File: config.mk
export PLATFORM = ihp-sg13g2
export DESIGN_NAME = sub_share_arbiter
export DESIGN_NICKNAME = d
export VERILOG_FILES = /design/src/rtl/sub_arb_pkg.sv /design/src/rtl/rr_arbiter.sv /design/src/rtl/sub_share_arbiter.sv
export SDC_FILE = /design/constraint.sdc
export NUM_CORES = 1
export LEC_CHECK = 0
export ABC_AREA = 1
export BUFFER_PORTS_ARGS = -buffer_cell sg13g2_buf_4
export CAP_MARGIN = 10
export CORE_AREA = 25 25 101 104
export CTS_CLUSTER_SIZE = 4
export DETAILED_ROUTE_END_ITERATION = 8
export DIE_AREA = 0 0 126 129
export GPL_ROUTABILITY_DRIVEN = 0
export PLACE_DENSITY = 0.86
export SKIP_CTS_REPAIR_TIMING = 1
export SYNTH_ARGS = -nofsm -noshare
export SYNTH_HDL_FRONTEND = slang
export SYNTH_SLANG_ARGS = --single-unit
File: constraint.sdc
create_clock -name clk -period 2.7 [get_ports clk]
set_input_delay 0.54 -clock clk [delete_from_list [all_inputs] [get_ports clk]]
set_output_delay 0.54 -clock clk [all_outputs]
set_load 0.01 [all_outputs]
File: src/rtl/sub_arb_pkg.sv
// sub_arb_pkg: shared defaults, widths and pipeline-stage types for sub_share_arbiter.
package sub_arb_pkg;
  localparam int DEF_NUM_REQ = 4;
  localparam int DEF_DATA_W = 4;
  localparam int DEF_LAT = 3;
  localparam int ID_W = $clog2(DEF_NUM_REQ);
  typedef logic signed [DEF_DATA_W:0] sub_res_t;
  typedef struct packed {
    logic valid;
    logic [ID_W-1:0] id;
    sub_res_t res;
  } stage_t;
endpackage

File: src/rtl/rr_arbiter.sv
// rr_arbiter: combinational grant from valid and a round-robin pointer.
// Defining SUB_ARB_FIXED_PRIO_EN pins the pointer at 0 (lowest index wins).
module rr_arbiter #(
  parameter int N = 4,
  parameter int W = $clog2(N)
) (
  input  logic         clk,
  input  logic         rst_n,
  input  logic [N-1:0] valid,
  output logic [N-1:0] grant,
  output logic [W-1:0] idx,
  output logic         hit
);
  logic [W-1:0] ptr;
  logic [W-1:0] off;
  logic [N-1:0] rot;
  logic [W:0]   sum;
`ifdef SUB_ARB_FIXED_PRIO_EN
  assign ptr = '0;
`else
  always_ff @(posedge clk or negedge rst_n)
    if (!rst_n) ptr <= '0;
    else if (hit) ptr <= (idx == W'(N - 1)) ? '0 : W'(idx + 1'b1);
`endif
  // rotate so the pointer sits at bit 0, then take the lowest set bit
  always_comb begin
    rot = N'({valid, valid} >> ptr);
    off = '0;
    for (int k = N - 1; k >= 0; k--) if (rot[k]) off = W'(k);
    sum = {1'b0, ptr} + {1'b0, off};
    idx = (sum >= (W + 1)'(N)) ? W'(sum - (W + 1)'(N)) : sum[W-1:0];
    hit = rst_n && |valid;
    grant = hit ? N'(1) << idx : '0;
  end
endmodule

File: src/rtl/sub_share_arbiter.sv
// sub_share_arbiter: shares one LAT-stage subtract pipeline between NUM_REQ requesters.
// Build option SUB_ARB_FIXED_PRIO_EN switches the arbiter to fixed lowest-index priority.
module sub_share_arbiter import sub_arb_pkg::*; #(
  parameter int NUM_REQ = DEF_NUM_REQ,
  parameter int DATA_W  = DEF_DATA_W,
  parameter int LAT     = DEF_LAT
) (
  input  logic                       clk,
  input  logic                       rst_n,
  input  logic [NUM_REQ-1:0]         req_valid,
  output logic [NUM_REQ-1:0]         req_ready,
  input  logic [NUM_REQ*DATA_W-1:0]  req_a,
  input  logic [NUM_REQ*DATA_W-1:0]  req_b,
  output logic [NUM_REQ-1:0]         rsp_valid,
  output logic [$clog2(NUM_REQ)-1:0] rsp_id,
  output logic signed [DATA_W:0]     rsp_data,
  output logic [$clog2(LAT+1)-1:0]   inflight,
  output logic                       busy
);
  localparam int CW = $clog2(LAT + 1);
  logic [ID_W-1:0] gidx;
  logic            issue;
  logic            s1_valid;
  logic [ID_W-1:0] s1_id;
  sub_res_t        s1_a;
  sub_res_t        s1_b;
  stage_t          st  [1:LAT-1];
  stage_t          nxt [1:LAT-1];
  logic            retire;
  rr_arbiter #(.N(NUM_REQ)) u_arb (
    .clk(clk),
    .rst_n(rst_n),
    .valid(req_valid),
    .grant(req_ready),
    .idx(gidx),
    .hit(issue)
  );
  always_comb begin
    nxt[1] = '{valid: s1_valid, id: s1_id, res: s1_a - s1_b};
    for (int k = 2; k < LAT; k++) nxt[k] = st[k-1];
  end
  // the output stage keeps id/res between results so rsp_id/rsp_data hold
  always_ff @(posedge clk or negedge rst_n)
    if (!rst_n) begin
      s1_valid <= 1'b0;
      s1_id <= '0;
      s1_a <= '0;
      s1_b <= '0;
      for (int k = 1; k < LAT; k++) st[k] <= '0;
    end else begin
      s1_valid <= issue;
      s1_id <= gidx;
      s1_a <= {1'b0, req_a[gidx*DATA_W +: DATA_W]};
      s1_b <= {1'b0, req_b[gidx*DATA_W +: DATA_W]};
      for (int k = 1; k < LAT; k++)
        if (k < LAT - 1 || nxt[k].valid) st[k] <= nxt[k];
        else st[k].valid <= 1'b0;
    end
  assign retire = st[LAT-1].valid;
  assign rsp_valid = retire ? NUM_REQ'(1) << st[LAT-1].id : '0;
  assign rsp_id = st[LAT-1].id;
  assign rsp_data = st[LAT-1].res;
  assign busy = inflight != '0;
  always_ff @(posedge clk or negedge rst_n)
    if (!rst_n) inflight <= '0;
    else if (issue && !retire) inflight <= inflight + 1'b1;
    else if (!issue && retire) inflight <= inflight - 1'b1;
  inflight_bound: assert property (@(posedge clk) disable iff (!rst_n)
    !(issue && !retire && inflight == CW'(LAT)));
endmodule

File: ihp-sg13g2_excerpts/config.mk
# From ihp-sg13g2/config.mk (excerpt)
# A value set with ?= is a default, which the design's own settings replace.
export DONT_USE_CELLS += \
sg13g2_lgcp_1 \
sg13g2_sighold \
sg13g2_slgcp_1 \
sg13g2_dfrbp_2
export IO_PLACER_V ?= Metal2
export IO_PLACER_H ?= Metal3
export MIN_ROUTING_LAYER    ?= Metal2
export MAX_ROUTING_LAYER    ?= Metal5
File: ihp-sg13g2_excerpts/tech.lef
# From ihp-sg13g2/lef/sg13g2_tech.lef (excerpt)
LAYER Metal2
  TYPE ROUTING ;
  DIRECTION VERTICAL ;
  PITCH 0.48 ;
  WIDTH 0.20 ;
END Metal2
LAYER Metal3
  TYPE ROUTING ;
  DIRECTION HORIZONTAL ;
  PITCH 0.42 ;
  WIDTH 0.20 ;
END Metal3
LAYER Metal4
  TYPE ROUTING ;
  DIRECTION VERTICAL ;
  PITCH 0.48 ;
  WIDTH 0.20 ;
END Metal4
LAYER Metal5
  TYPE ROUTING ;
  DIRECTION HORIZONTAL ;
  PITCH 0.42 ;
  WIDTH 0.20 ;
END Metal5
# From ihp-sg13g2/lef/sg13g2_stdcell.lef (excerpt)
SITE CoreSite
  CLASS CORE ;
  SIZE 0.48 BY 3.78 ;
END CoreSite
File: ihp-sg13g2_excerpts/setRC.tcl
# From ihp-sg13g2/setRC.tcl (excerpt)
# Resistance in kohm and capacitance in pF, per um of wire. Final timing uses extracted values instead.
set_layer_rc -layer Metal2 -resistance 2.53519E-03 -capacitance 1.69121E-04
set_layer_rc -layer Metal3 -resistance 1.54329E-03 -capacitance 1.82832E-04
set_layer_rc -layer Metal4 -resistance 6.31424E-04 -capacitance 1.66454E-04
set_layer_rc -layer Metal5 -resistance 6.84051E-04 -capacitance 8.57431E-05
set_wire_rc -signal -resistance 2.07259E-03 -capacitance 1.73072E-04
set_wire_rc -clock -resistance 2.48603E-03 -capacitance 1.44812E-04
File: ihp-sg13g2_excerpts/cells.lib
/* An excerpt, not the whole library; the values are those that the flow read. It holds, for a
   selection of cell families, the type with the most total area after synthesis of the first run.
   It also covers part of the worst setup path after layout of the first run. Delay tables are given
   for some arcs of that path, cut to the rows and columns near its slews and loads. Other cells,
   attributes and tables are omitted. */
/* ihp-sg13g2/lib/sg13g2_stdcell_typ_1p20V_25C.lib */
library (sg13g2_stdcell_typ_1p20V_25C) {
  delay_model : table_lookup;
  capacitive_load_unit (1,pf);
  leakage_power_unit : "1pW";
  time_unit : "1ns";
  voltage_unit : "1V";
  nom_temperature : 25;
  nom_voltage : 1.2;
  operating_conditions (sg13g2_stdcell_typ_1p20V_25C) {
    process : 1;
    temperature : 25;
    voltage : 1.2;
  }
  lu_table_template (TIMING_DELAY_7x7ds1) {
    variable_1 : input_net_transition;
    variable_2 : total_output_net_capacitance;
  }
  cell (sg13g2_buf_4) {
    area : 14.5152;
    pin (X) {
      direction : "output";
      function : "A";
      timing () {
        related_pin : "A";
        timing_sense : positive_unate;
        timing_type : combinational;
        cell_fall (TIMING_DELAY_7x7ds1) {
          index_1 ("0.0186, 0.0966, 0.174");
          index_2 ("0.001, 0.0936");
          values ( \
            "0.0624446, 0.126646", \
            "0.0998451, 0.165055", \
            "0.124525, 0.191821" \
          );
        }
      }
    }
    pin (A) {
      direction : "input";
      capacitance : 0.00370215;
      rise_capacitance : 0.0038592;
      fall_capacitance : 0.00354511;
    }
  }
  cell (sg13g2_dfrbpq_1) {
    area : 48.9888;
    cell_leakage_power : 510.516;
    pin (Q) {
      direction : "output";
      function : "IQ";
    }
    pin (CLK) {
      direction : "input";
      capacitance : 0.00276968;
      rise_capacitance : 0.00296935;
      fall_capacitance : 0.00253673;
    }
    pin (D) {
      direction : "input";
      capacitance : 0.00141962;
      rise_capacitance : 0.00140953;
      fall_capacitance : 0.00142972;
    }
    pin (RESET_B) {
      direction : "input";
      capacitance : 0.00508666;
      rise_capacitance : 0.00509659;
      fall_capacitance : 0.00507838;
    }
    ff (IQ,IQN) {
      clear : "RESET_B'";
      clocked_on : "CLK";
      next_state : "D";
    }
  }
  cell (sg13g2_inv_1) {
    area : 5.4432;
    cell_leakage_power : 63.0032;
    pin (Y) {
      direction : "output";
      function : "!(A)";
      timing () {
        related_pin : "A";
        timing_sense : negative_unate;
        timing_type : combinational;
        cell_fall (TIMING_DELAY_7x7ds1) {
          index_1 ("0.0186, 0.0966");
          index_2 ("0.001, 0.0234");
          values ( \
            "0.0198838, 0.0721482", \
            "0.0396842, 0.11785" \
          );
        }
      }
    }
    pin (A) {
      direction : "input";
      capacitance : 0.00286745;
      rise_capacitance : 0.0029192;
      fall_capacitance : 0.00281571;
    }
  }
  cell (sg13g2_mux2_1) {
    area : 18.144;
    cell_leakage_power : 246.339;
    pin (X) {
      direction : "output";
      function : "(!S*A0)+(S*A1)";
    }
    pin (A0) {
      direction : "input";
      capacitance : 0.00278055;
      rise_capacitance : 0.00282301;
      fall_capacitance : 0.00273808;
    }
    pin (A1) {
      direction : "input";
      capacitance : 0.00288461;
      rise_capacitance : 0.0029269;
      fall_capacitance : 0.00284232;
    }
    pin (S) {
      direction : "input";
      capacitance : 0.00505031;
      rise_capacitance : 0.00509659;
      fall_capacitance : 0.00500403;
    }
  }
  cell (sg13g2_nand2_1) {
    area : 7.2576;
    pin (Y) {
      direction : "output";
      function : "!(A*B)";
      timing () {
        related_pin : "B";
        timing_sense : negative_unate;
        timing_type : combinational;
        cell_rise (TIMING_DELAY_7x7ds1) {
          index_1 ("0.0186, 0.0966, 0.174");
          index_2 ("0.001, 0.0234");
          values ( \
            "0.0264791, 0.090237", \
            "0.0522366, 0.133473", \
            "0.0659379, 0.1681" \
          );
        }
      }
    }
    pin (A) {
      direction : "input";
      capacitance : 0.00288593;
      rise_capacitance : 0.00292764;
      fall_capacitance : 0.00284422;
    }
    pin (B) {
      direction : "input";
      capacitance : 0.00297812;
      rise_capacitance : 0.00309603;
      fall_capacitance : 0.0028602;
    }
  }
  cell (sg13g2_nand3_1) {
    area : 9.072;
    cell_leakage_power : 87.1848;
    pin (Y) {
      direction : "output";
      function : "!(A*B*C)";
      timing () {
        related_pin : "A";
        timing_sense : negative_unate;
        timing_type : combinational;
        cell_fall (TIMING_DELAY_7x7ds1) {
          index_1 ("0.0186, 0.0966");
          index_2 ("0.001, 0.0234");
          values ( \
            "0.0439296, 0.180243", \
            "0.0694206, 0.217081" \
          );
        }
      }
    }
    pin (A) {
      direction : "input";
      capacitance : 0.00287977;
      rise_capacitance : 0.00291574;
      fall_capacitance : 0.0028438;
    }
    pin (B) {
      direction : "input";
      capacitance : 0.00300949;
      rise_capacitance : 0.00311491;
      fall_capacitance : 0.00290407;
    }
    pin (C) {
      direction : "input";
      capacitance : 0.00297917;
      rise_capacitance : 0.00310025;
      fall_capacitance : 0.00285809;
    }
  }
  cell (sg13g2_nor2_1) {
    area : 7.2576;
    pin (Y) {
      direction : "output";
      function : "!(A+B)";
      timing () {
        related_pin : "B";
        timing_sense : negative_unate;
        timing_type : combinational;
        cell_fall (TIMING_DELAY_7x7ds1) {
          index_1 ("0.0966, 0.174, 0.3294");
          index_2 ("0.001, 0.0234");
          values ( \
            "0.0431965, 0.119781", \
            "0.0545436, 0.154157", \
            "0.0688692, 0.205559" \
          );
        }
      }
    }
    pin (A) {
      direction : "input";
      capacitance : 0.00304068;
      rise_capacitance : 0.00301218;
      fall_capacitance : 0.00306918;
    }
    pin (B) {
      direction : "input";
      capacitance : 0.00291906;
      rise_capacitance : 0.00299277;
      fall_capacitance : 0.00284534;
    }
  }
}
### Yosys cells after proc, flatten, opt, wreduce, memory -nomap -nowiden

Cells that the tools add are included.

* bits in registers: 31
* input bits: 38
* output and inout bits: 18
* word-level logic and storage cells: 44

* add/subtract/negate cells: 6
* order comparisons: 1
* equal/unequal tests: 1
* shift operators: 5
* muxes and demuxes: 11
* reduce and logical (&&, ||, !) cells: 8

Operator list (number)
* indexed part select 16 x 5 -> 4 bit: 2
* two-way mux 2 bit: 8
* two-way mux 4 bit: 2
* << shifter 1 x 2 -> 4 bit, first input constant: 2
* >> shifter 8 x 2 -> 4 bit: 1
* subtractor 4 x 4 -> 5 bit: 1
* adder 2 x 1 -> 2 bit, second input constant: 2
* nonzero test 2 bit: 2
* OR reduction 4 bit: 1
* subtractor 2 x 1 -> 2 bit, second input constant: 2
* adder 2 x 2 -> 3 bit: 1
* >= comparator 3 bit, second input constant: 1
* logical AND 1 bit: 3
* equality test 2 bit, second input constant: 1
* zero test 1 bit: 2
* two-way mux 1 bit: 1

### Logic depth before layout (Yosys ltp)

Gate-level depths: netlist of the first run.

* word-level depth: 10
* depth in mapped cells: 15
* depth with buffers taken out: 15

### By module

From an unflattened synthesis of the first run, not the netlist that was laid out.

* cells, all modules: 178
* area, all modules: 2931.8 µm²

Modules (own cells, without submodules)
* sub_share_arbiter: times used 1, cells each 121, area an instance 2340.3 µm², sequential area each 1420.7 µm²
* rr_arbiter: times used 1, cells each 57, area an instance 591.5 µm², sequential area each 98.0 µm²

### Least setup slack after synthesis of the first run

No wires, ideal clock.

* path type: input to output
* from: input req_valid[1]
* to: output req_ready[3]
* arrival time: 1351 ps
* data required time: 2160 ps
* slack: 809 ps
* stages: 11
* buffers on the path: 1
* cell sequence: nand2_1 nand3_1 nand2_2 nand2_1 nand2_1 nor2_2 inv_1 nand2_1 buf_4 nand2_2 nor2_1

* cells in the longest elaborated chain, start to end: 10
* elaborated cells on any way between the ends: 13

Ends and longest elaborated chain
* from (decl): line sub_share_arbiter.sv:10 `input logic [NUM_REQ-1:0] req_valid,`
* >> shifter 8 x 2 -> 4 bit: line rr_arbiter.sv:27 `rot = N'({valid, valid} >> ptr);`
* two-way mux 2 bit (4 in series): line rr_arbiter.sv:29 `for (int k = N - 1; k >= 0; k--) if (rot[k]) off = W'(k);`
* adder 2 x 2 -> 3 bit: line rr_arbiter.sv:30 `sum = {1'b0, ptr} + {1'b0, off};`
* >= comparator 3 bit or subtractor 2 x 1 -> 2 bit (tied branches): line rr_arbiter.sv:31 `idx = (sum >= (W + 1)'(N)) ? W'(sum - (W + 1)'(N)) : sum[W-1:0];`
* two-way mux 2 bit: line rr_arbiter.sv:31
* << shifter 1 x 2 -> 4 bit: line rr_arbiter.sv:33 `grant = hit ? N'(1) << idx : '0;`
* two-way mux 4 bit *: line rr_arbiter.sv:33
* to (decl): line sub_share_arbiter.sv:11 `output logic [NUM_REQ-1:0] req_ready,`

Every way passes the cells marked *; elsewhere a longest branch is shown, timed or not.

### Worst setup path in the final report of the first run

* from: input req_valid[1]
* to: output req_ready[1]

Same word-level chain as after synthesis.

### The excerpt's cells in the synthesized netlist of the first run

Cells by type
* dfrbpq_1: number 31, area of all instances 1518.7 µm²
* nand3_1: number 34, area of all instances 308.4 µm²
* nand2_1: number 30, area of all instances 217.7 µm²
* inv_1: number 23, area of all instances 125.2 µm²
* mux2_1: number 6, area of all instances 108.9 µm²
* buf_4: number 2, area of all instances 29.0 µm²
* nor2_1: number 4, area of all instances 29.0 µm²
* types not in the excerpt (15): number 70, area of all instances 763.9 µm²
* all cells: number 200, area of all instances 3100.8 µm²

### Cell delays on the worst setup path of the routed design of the first run

Loads are pin plus wire capacitance. Wire resistance can move a delay away from a plain table lookup.

* path type: input to output
* input arrival: 0.5400 ns

Arc by arc
* buf_4: timing arc A->X, edges fall->fall, wire delay to the input 0.0000 ns, input slew 0.0001 ns, fanout 3, load capacitance 0.0145 pF, arc delay 0.0628 ns, output arrival 0.6029 ns
* nand2_1: timing arc B->Y, edges fall->rise, wire delay to the input 0.0001 ns, input slew 0.0250 ns, fanout 2, load capacitance 0.0078 pF, arc delay 0.0485 ns, output arrival 0.6515 ns
* nand3_1: timing arc B->Y, edges rise->fall, wire delay to the input 0.0000 ns, input slew 0.0644 ns, fanout 1, load capacitance 0.0075 pF, arc delay 0.1092 ns, output arrival 0.7607 ns
* nand2_2: timing arc B->Y, edges fall->rise, wire delay to the input 0.0001 ns, input slew 0.0924 ns, fanout 2, load capacitance 0.0120 pF, arc delay 0.0676 ns, output arrival 0.8283 ns
* nand2_2: timing arc B->Y, edges rise->fall, wire delay to the input 0.0001 ns, input slew 0.0494 ns, fanout 1, load capacitance 0.0067 pF, arc delay 0.0559 ns, output arrival 0.8843 ns
* nand2_2: timing arc A->Y, edges fall->rise, wire delay to the input 0.0001 ns, input slew 0.0361 ns, fanout 2, load capacitance 0.0083 pF, arc delay 0.0360 ns, output arrival 0.9204 ns
* nand3_1: timing arc A->Y, edges rise->fall, wire delay to the input 0.0000 ns, input slew 0.0367 ns, fanout 4, load capacitance 0.0173 pF, arc delay 0.1510 ns, output arrival 1.0714 ns
* nand2_2: timing arc B->Y, edges fall->rise, wire delay to the input 0.0002 ns, input slew 0.1808 ns, fanout 2, load capacitance 0.0169 pF, arc delay 0.0994 ns, output arrival 1.1710 ns
* buf_1: timing arc A->X, edges rise->rise, wire delay to the input 0.0001 ns, input slew 0.0730 ns, fanout 8, load capacitance 0.0364 pF, arc delay 0.1749 ns, output arrival 1.3460 ns
* nor2_1: timing arc B->Y, edges rise->fall, wire delay to the input 0.0002 ns, input slew 0.1537 ns, fanout 1, load capacitance 0.0037 pF, arc delay 0.0628 ns, output arrival 1.4089 ns
* nand2_1: timing arc A->Y, edges fall->rise, wire delay to the input 0.0000 ns, input slew 0.0425 ns, fanout 2, load capacitance 0.0069 pF, arc delay 0.0478 ns, output arrival 1.4568 ns
* inv_1: timing arc A->Y, edges rise->fall, wire delay to the input 0.0000 ns, input slew 0.0512 ns, fanout 1, load capacitance 0.0040 pF, arc delay 0.0366 ns, output arrival 1.4934 ns
* buf_4: timing arc A->X, edges fall->fall, wire delay to the input 0.0000 ns, input slew 0.0243 ns, fanout 1, load capacitance 0.0169 pF, arc delay 0.0761 ns, output arrival 1.5695 ns

* arrival time: 1.5698 ns
* data required time: 2.1600 ns
* slack: 0.5902 ns

==> impl_metrics.csv, run 1 <==
group,metric,value,unit
worst_setup_path,critPathMaxFanout,8,
worst_setup_path,crit_path_start_kind,"primary input",
grt,grt.overflow.total,0,
detailed_routing,drtIter0Drc,92,
sta,fmax,0.474,GHz
floorplan,core,0.00570,mm^2
sta,final-max-slew-violation-count,0,
detailed_routing,wl_per_cell,21.5,um
clock_tree,h-tree-depth,3,
finish,area_growth_syn_to_layout,31.2,%
clock_tree,cts_tree,"done",
yosys,synth_cell_types,22,
yosys,synth_warnings,1,
sta,skew,0.00404,ns
clock_tree,cts_root_buf,"buf_4",
yosys,synthesis.nets,238,
worst_setup_path,worst_ep_arrival_time,1.57,ns
detailed_routing,vias,1409,
clock_tree,cts_sinks,31,
yosys,seq_area_frac_synth,49.0,%
status,status,"finished clean",
detailed_routing,wl,5.85,mm
min_path,hold_class,"reg2reg",
yosys,syn_area_per_cell,15.5,um^2
worst_setup_path,criticalPathCategory,"in2out",
yosys,synth_seq_cells,31,
grt,track_usage,5.19,%
sta,finalCritPeriodShare,78.1,%
finish,nets,311,
floorplan,ios,56,
sta,drv_fanout,0,
clock_tree,numCtsBuffers,9,
finish,drive_above_1_share,35.3,%
sta,setup_viol,0,
finish,mostFrequentLayoutCells,"buf_4, nand3_1, dfrbpq_1",
clock_tree,cts.clk_slew.worst_paths,0.03,ns
power,powerDensity,548,mW/mm^2
yosys,synthesis.area,0.00310,mm^2
finish,final_cell_area,0.00407,mm^2
grt,grt_pass1_wl,9.32,mm
worst_setup_path,required,2.16,ns
yosys,syn_inst,200,
detailed_routing,dr.pass1.iters,4,
floorplan,die_w,126,um
floorplan,start_util,54.4,%
place,portBuffers,55,
floorplan,die_h,129,um
clock_tree,cts.path.max_buffers,2,
sta,slew_headroom,89.9,%
clock_tree,clock_latency,0.21,ns
power,leakage,131,nW
floorplan,rows,20,
detailed_routing,route.detailed.drc,0,
detailed_routing,detail-route-antenna-nets,0,
power,max-vdd-ir-drop,2.53,mV
finish,final_common_cell,"buf_4",
place,dpl.hpwl,4.97,mm
sta,worst_slew_pin_slew,0.253,ns
detailed_routing,viasPerCell,5.18,
place,dpl-instance-area,0.00393,mm^2
finish,fillCellCount,282,
worst_setup_path,end_kind,"primary output",
job,max_cap_violations,0,
sta,hold_viol_final,0,
floorplan,die_area,0.0163,mm^2
floorplan,tap_cells,0,
grt,grt_pass1_vias,1469,
finish,diodes,0,
sta,rsz0062_at_grt,"false",
sta,fin_setup_tns,0,ns
sta,min_period,2.11,ns
grt,grt_max_degree,9,
grt,antenna_found_initial,0,
[area by class of cell]
| class | count | area, um^2 | area share, % |
|---|---|---|---|
| Multi-Input combinational cell | 138 | 1370 | 33.6 |
| Clock inverter | 1 | 5.44 | 0.134 |
| Inverter | 26 | 161 | 3.97 |
| Sequential cell | 31 | 1520 | 37.3 |
| Timing Repair Buffer | 67 | 885 | 21.8 |
| Clock buffer | 9 | 131 | 3.21 |
[stage by stage]
step / power, W / utilization [%] / hold slack, ns / setup slack (ns) / std cells
after floorplan: 0.00171 / - / 0.184 / 0.809 / 200
after global placement: 0.00199 / 69.0 / 0.184 / 0.632 / 262
after detailed placement: 0.00203 / 69.0 / 0.185 / 0.592 / 262
after CTS: 0.00225 / 71.4 / 0.194 / 0.592 / 272
after global routing: 0.00240 / 71.4 / 0.198 / 0.447 / 272
final: 0.00223 / 71.4 / 0.192 / 0.590 / 272
[worst max-delay path, cell delays in order]
cell,delay [ns]
buf_4,0.06
nand2_1,0.05
nand3_1,0.11
nand2_2,0.07
nand2_2,0.06
nand2_2,0.04
nand3_1,0.15
nand2_2,0.10
buf_1,0.17
nor2_1,0.06
nand2_1,0.05
inv_1,0.04
buf_4,0.08
[where the power goes]
group          switching (W)  internal (W)  total, W
sequential         0.0000820      0.000941   0.00102
combinational       0.000534      0.000455  0.000990
clock              0.0000956      0.000123  0.000218
[state kept, by name, indices dropped and copies added (netlist names)]
| register | flops |
|---|---|
| nxt | 8 |
| rsp_data | 5 |
| s1_a | 4 |
| s1_b | 4 |
| inflight | 2 |
| rsp_id | 2 |
| s1_id | 2 |
| u_arb.ptr | 2 |
| retire | 1 |
| s1_valid | 1 |
[final timing paths]
path	start	endpoint	slack, ns	depth (start not counted)
worst max-delay path	req_valid[1]	req_ready[1]	0.59	13
worst min-delay path	s1_id[1]	nxt[6]	0.19	0
worst max register to register	u_arb.ptr[0]	s1_b[2]	0.98	14
worst min register to register	s1_id[1]	nxt[6]	0.19	0
max in group asynchronous	rst_n	s1_a[0]	1.68	3
min in group asynchronous	rst_n	inflight[0]	0.53	1
[synthesized netlist by cell type (all sizes together)]
| cell | count | area [um^2] |
|---|---|---|
| or4 | 1 | 14.5 |
| nor3 | 12 | 109 |
| xnor2 | 7 | 102 |
| dfrbpq | 31 | 1520 |
| mux2 | 6 | 109 |
| nor2b | 12 | 138 |
| nor2 | 13 | 127 |
| nand3 | 34 | 308 |
| nand2 | 42 | 348 |
| xor2 | 2 | 29.0 |
| buf | 5 | 54.4 |
| inv | 26 | 161 |
| o21ai | 5 | 45.4 |
| a21oi | 4 | 36.3 |
[metal layers]
layer   vias up  track usage, %  routed length [um]
Metal3       15            7.77                2550
Metal1      811               -                   -
Metal2      583            13.8                3250
Metal5        -               0                   0
Metal4        0               0                  42
[kinds of logic after synthesis]
group	count (synthesis)	share of synthesized area [%]
buf+inv	31	6.96
mux	6	3.51
flops	31	49.0
compound gates	9	2.63
simple gates	114	33.7
xor+xnor	9	4.21
(Power assumes the default switching activity.)
==> inputs of run 2 (changes only) <==
--- a/config.mk
+++ b/config.mk
@@ -8,12 +8,12 @@
 export ABC_AREA = 1
 export BUFFER_PORTS_ARGS = -buffer_cell sg13g2_buf_4
 export CAP_MARGIN = 10
-export CORE_AREA = 25 25 101 104
+export CORE_AREA = 25 25 104 107
 export CTS_CLUSTER_SIZE = 4
 export DETAILED_ROUTE_END_ITERATION = 8
-export DIE_AREA = 0 0 126 129
+export DIE_AREA = 0 0 129 132
 export GPL_ROUTABILITY_DRIVEN = 0
-export PLACE_DENSITY = 0.86
+export PLACE_DENSITY = 0.8
 export SKIP_CTS_REPAIR_TIMING = 1
 export SYNTH_ARGS = -nofsm -noshare
 export SYNTH_HDL_FRONTEND = slang
==> constraint.sdc (replaced) <==
create_clock -name clk -period 1.99 [get_ports clk]
set_input_delay 0.398 -clock clk [delete_from_list [all_inputs] [get_ports clk]]
set_output_delay 0.398 -clock clk [all_outputs]
set_load 0.01 [all_outputs]
==> impl_metrics.csv, run 2 (synthesis results as in run 1) <==
group,metric,value,unit
status,status,"finished clean",
floorplan,tap_cells,0,
grt,grt_pass1_wl,9.16,mm
sta,fin_setup_tns,0,ns
finish,nets,313,
finish,final_cell_area,0.00409,mm^2
floorplan,core,0.00621,mm^2
finish,final_core_util,65.8,%
sta,fin_hold_ws,0.194,ns
detailed_routing,detail-route-antenna-nets,0,
min_path,hold_class,"reg2reg",
finish,final_common_cell,"buf_4",
floorplan,die_area,0.0170,mm^2
power,powerDensity,738,mW/mm^2
clock_tree,numCtsBuffers,9,
detailed_routing,viasPerCell,5.17,
finish,area_growth_syn_to_layout,31.9,%
worst_setup_path,critPathMaxFanout,6,
clock_tree,cts_sinks,31,
grt,grt_max_degree,9,
power,max-vdd-ir-drop,8.39,mV
sta,finalCritPeriodShare,89.9,%
floorplan,die_w,129,um
clock_tree,cts_root_buf,"buf_4",
finish,drive_above_1_share,36.1,%
worst_setup_path,worst_ep_arrival_time,1.39,ns
detailed_routing,vias,1416,
grt,grt_pass1_vias,1499,
clock_tree,h-tree-depth,3,
sta,fmax,0.559,GHz
sta,final-max-slew-violation-count,0,
floorplan,die_h,132,um
sta,hold_viol_final,0,
floorplan,start_util,49.9,%
job,max_cap_violations,0,
place,dpl-instance-area,0.00394,mm^2
power,leakage,160,nW
finish,largest_register_ff_count,8,
sta,worst_slew_pin_slew,0.250,ns
clock_tree,cts_tree,"done",
grt,track_usage,4.89,%
floorplan,rows,21,
worst_setup_path,required,1.59,ns
sta,drv_fanout,0,
finish,mostFrequentLayoutCells,"buf_4, nand3_1, nand2_1, dfrbpq_1, inv_1",
detailed_routing,wl_per_cell,20.5,um
power,fin_total_pwr,0.00302,W
sta,min_period,1.79,ns
clock_tree,cts.clk_slew.worst_paths,0.03,ns
finish,diodes,0,
grt,grt.overflow.total,0,
clock_tree,clock_latency,0.21,ns
worst_setup_path,crit_path_start_kind,"register",
worst_setup_path,criticalPathCategory,"reg2out",
finish,fillCellCount,333,
place,dpl.hpwl,4.73,mm
clock_tree,cts.path.max_buffers,2,
place,portBuffers,55,
detailed_routing,dr.pass1.iters,4,
grt,antenna_found_initial,0,
detailed_routing,wl,5.63,mm
sta,rsz0062_at_grt,"false",
worst_setup_path,end_kind,"primary output",
detailed_routing,drtIter0Drc,64,
floorplan,ios,56,
sta,slew_headroom,90.0,%
sta,skew,0.000967,ns
sta,setup_viol,0,
detailed_routing,route.detailed.drc,0,
[run 2: path summary, 6_finish.rpt]
kind,slack [ns],cells past startpoint,start,endpoint
max,0.20,14,u_arb.ptr[0],req_ready[2]
min,0.19,0,s1_valid,nxt[7]
max reg2reg,0.40,14,u_arb.ptr[0],s1_b[2]
min reg2reg,0.19,0,s1_valid,nxt[7]
max in group asynchronous,0.93,4,rst_n,s1_b[3]
min in group asynchronous,0.58,2,rst_n,nxt[6]
[run 2: metal layers]
metal	up-vias	track usage, %	routed length, um
Metal5	-	0	0
Metal4	0	0	52
Metal3	13	8.40	2650
Metal2	582	11.4	2930
Metal1	821	-	-
[run 2: critical path, stage by stage (launching register included)]
cell and delay (ns):
dfrbpq_2 0.25, nand2_2 0.09, nand2_1 0.05, nand2_1 0.05, nand2_1 0.05, nand2_2 0.05
nand2_2 0.03, nand3_1 0.12, buf_1 0.11, inv_1 0.05, nand2_1 0.05, nand2_1 0.07
nand2_1 0.08, inv_1 0.04, buf_4 0.09
[run 2: cell type report]
class / instances / area [um^2] / share of cell area (%)
Timing Repair Buffer: 69 / 900 / 22.0
Sequential cell: 31 / 1520 / 37.2
Clock buffer: 9 / 131 / 3.19
Inverter: 26 / 161 / 3.95
Clock inverter: 1 / 5.44 / 0.133
Multi-Input combinational cell: 138 / 1370 / 33.5
[run 2: metrics by stage]
| step | cells | worst slack [ns] |
|---|---|---|
| 2_1_floorplan | 200 | 0.383 |
| 3_3_place_gp | 263 | 0.217 |
| 3_5_place_dp | 263 | 0.182 |
| 4_1_cts | 273 | 0.0917 |
| 5_1_grt | 274 | 0.0117 |
| 6_report | 274 | 0.201 |
[run 2: where the power goes]
group / switching, W / internal [W]
Sequential: 0.000109 / 0.00128
Combinational: 0.000713 / 0.000622
Clock: 0.000125 / 0.000166
==> inputs of run 3 (changes only) <==
--- a/config.mk
+++ b/config.mk
@@ -8,12 +8,12 @@
 export ABC_AREA = 1
 export BUFFER_PORTS_ARGS = -buffer_cell sg13g2_buf_4
 export CAP_MARGIN = 10
-export CORE_AREA = 25 25 104 107
+export CORE_AREA = 25 25 101 104
 export CTS_CLUSTER_SIZE = 4
 export DETAILED_ROUTE_END_ITERATION = 8
-export DIE_AREA = 0 0 129 132
+export DIE_AREA = 0 0 126 129
 export GPL_ROUTABILITY_DRIVEN = 0
-export PLACE_DENSITY = 0.8
+export PLACE_DENSITY = 0.86
 export SKIP_CTS_REPAIR_TIMING = 1
 export SYNTH_ARGS = -nofsm -noshare
 export SYNTH_HDL_FRONTEND = slang
==> constraint.sdc (replaced) <==
create_clock -name clk -period 2.32 [get_ports clk]
set_input_delay 0.464 -clock clk [delete_from_list [all_inputs] [get_ports clk]]
set_output_delay 0.464 -clock clk [all_outputs]
set_load 0.01 [all_outputs]
==> impl_metrics.csv, run 3 (synthesis results as in run 1) <==
group,metric,value,unit
sta,finalCritPeriodShare,85.2,%
finish,drive_above_1_share,35.3,%
place,dpl.hpwl,4.85,mm
worst_setup_path,end_kind,"primary output",
sta,rsz0062_at_grt,"false",
worst_setup_path,required,1.86,ns
clock_tree,cts_root_buf,"buf_4",
sta,min_period,1.98,ns
worst_setup_path,worst_ep_arrival_time,1.51,ns
finish,largest_register_ff_count,8,
sta,fin_setup_tns,0,ns
grt,grt_pass1_vias,1469,
clock_tree,h-tree-depth,3,
floorplan,rows,20,
detailed_routing,metal4_length,48,um
clock_tree,clock_latency,0.21,ns
sta,hold_viol_final,0,
floorplan,core,0.00570,mm^2
clock_tree,cts_sinks,31,
min_path,hold_class,"reg2reg",
clock_tree,numCtsBuffers,9,
detailed_routing,metal3_length,2.62,mm
power,max-vdd-ir-drop,8.94,mV
sta,setup_viol,0,
detailed_routing,viasPerCell,5.21,
clock_tree,cts.path.max_buffers,2,
power,leakage,131,nW
finish,area_growth_syn_to_layout,31.2,%
finish,final_cells,272,
floorplan,die_w,126,um
detailed_routing,wl_per_cell,21.0,um
detailed_routing,wl,5.72,mm
finish,mostFrequentLayoutCells,"buf_4, nand3_1, dfrbpq_1",
sta,skew,0.00292,ns
clock_tree,cts_tree,"done",
clock_tree,cts.clk_slew.worst_paths,0.03,ns
grt,grt.overflow.total,0,
detailed_routing,drtIter0Drc,69,
place,dp.cells,262,
grt,antenna_found_initial,0,
floorplan,die_h,129,um
job,max_cap_violations,0,
floorplan,die_area,0.0163,mm^2
grt,grt_max_degree,9,
floorplan,ios,56,
sta,final-max-slew-violation-count,0,
status,status,"finished clean",
sta,slew_headroom,89.5,%
worst_setup_path,critPathMaxFanout,6,
grt,grt_pass1_wl,9.31,mm
floorplan,tap_cells,0,
finish,nets,311,
grt,track_usage,5.23,%
detailed_routing,route.detailed.drc,0,
sta,fin_hold_ws,0.192,ns
finish,diodes,0,
detailed_routing,detail-route-antenna-nets,0,
place,dpl-instance-area,0.00393,mm^2
power,powerDensity,635,mW/mm^2
sta,worst_slew_pin_slew,0.262,ns
place,portBuffers,55,
worst_setup_path,criticalPathCategory,"reg2out",
finish,final_common_cell,"buf_4",
detailed_routing,drt-metal2-wl,3.05,mm
detailed_routing,vias,1417,
sta,drv_fanout,0,
power,fin_total_pwr,0.00258,W
detailed_routing,dr.pass1.iters,4,
finish,final_cell_area,0.00407,mm^2
sta,fmax,0.506,GHz
finish,fillCellCount,281,
worst_setup_path,crit_path_start_kind,"register",
floorplan,start_util,54.4,%
-- run 3: changes by cell type in the layout (fill, tap and decap cells not counted) --
cell,before,now
buf_1,14,12
dfrbpq_1,29,31
dfrbpq_2,2,0
nand2_1,29,30
nand2_2,13,12
-- run 3: final cells by class --
cell class / count / area (um^2) / share of cell area, %
timing repair buffer: 67 / 885 / 21.8
clock inverter: 1 / 5.44 / 0.134
inverter: 26 / 161 / 3.97
multi-input combinational: 138 / 1370 / 33.6
sequential: 31 / 1520 / 37.3
clock buffer: 9 / 131 / 3.21
-- run 3: critical path, cell delays in order (launching register included) --
cell      delay [ns]
dfrbpq_1        0.31
nand2_2         0.10
nand2_2         0.06
nand2_1         0.05
nand2_1         0.05
nand2_2         0.05
nand2_2         0.03
nand3_1         0.16
nand2_2         0.11
inv_4           0.04
nor2_1          0.08
inv_1           0.06
nor2_1          0.08
buf_4           0.11
-- run 3: path summary, 6_finish.rpt --
path                                     end          from  cells after the start  slack, ns
worst max-delay path            req_ready[0]  u_arb.ptr[0]                     13       0.34
worst min-delay path                  nxt[5]      s1_id[0]                      0       0.19
worst max register to register       s1_b[0]  u_arb.ptr[0]                     13       0.71
worst min register to register        nxt[5]      s1_id[0]                      0       0.19
max in group asynchronous             retire         rst_n                      4       1.16
min in group asynchronous        inflight[1]         rst_n                      1       0.45
-- run 3: layer usage --
metal   up-vias  global-route usage [%]  part of all wire, %
Metal2      587                    13.0                   53
Metal5        -                       0                    0
Metal3       14                    8.47                   46
Metal4        0                       0                 0.84
Metal1      816                       -                    -
-- run 3: per-stage QoR --
step                worst slack (ns)  utilization (%)
floorplan                      0.581                -
global placement               0.449             69.0
detailed placement             0.373             69.0
CTS                            0.333             71.4
global route                   0.173             71.4
finish                         0.343             71.4
-- run 3: power by group --
part	switching, W	internal, W	total, W
clock network	0.000108	0.000142	0.000250
logic	0.000617	0.000530	0.00115
registers	0.0000926	0.00110	0.00119
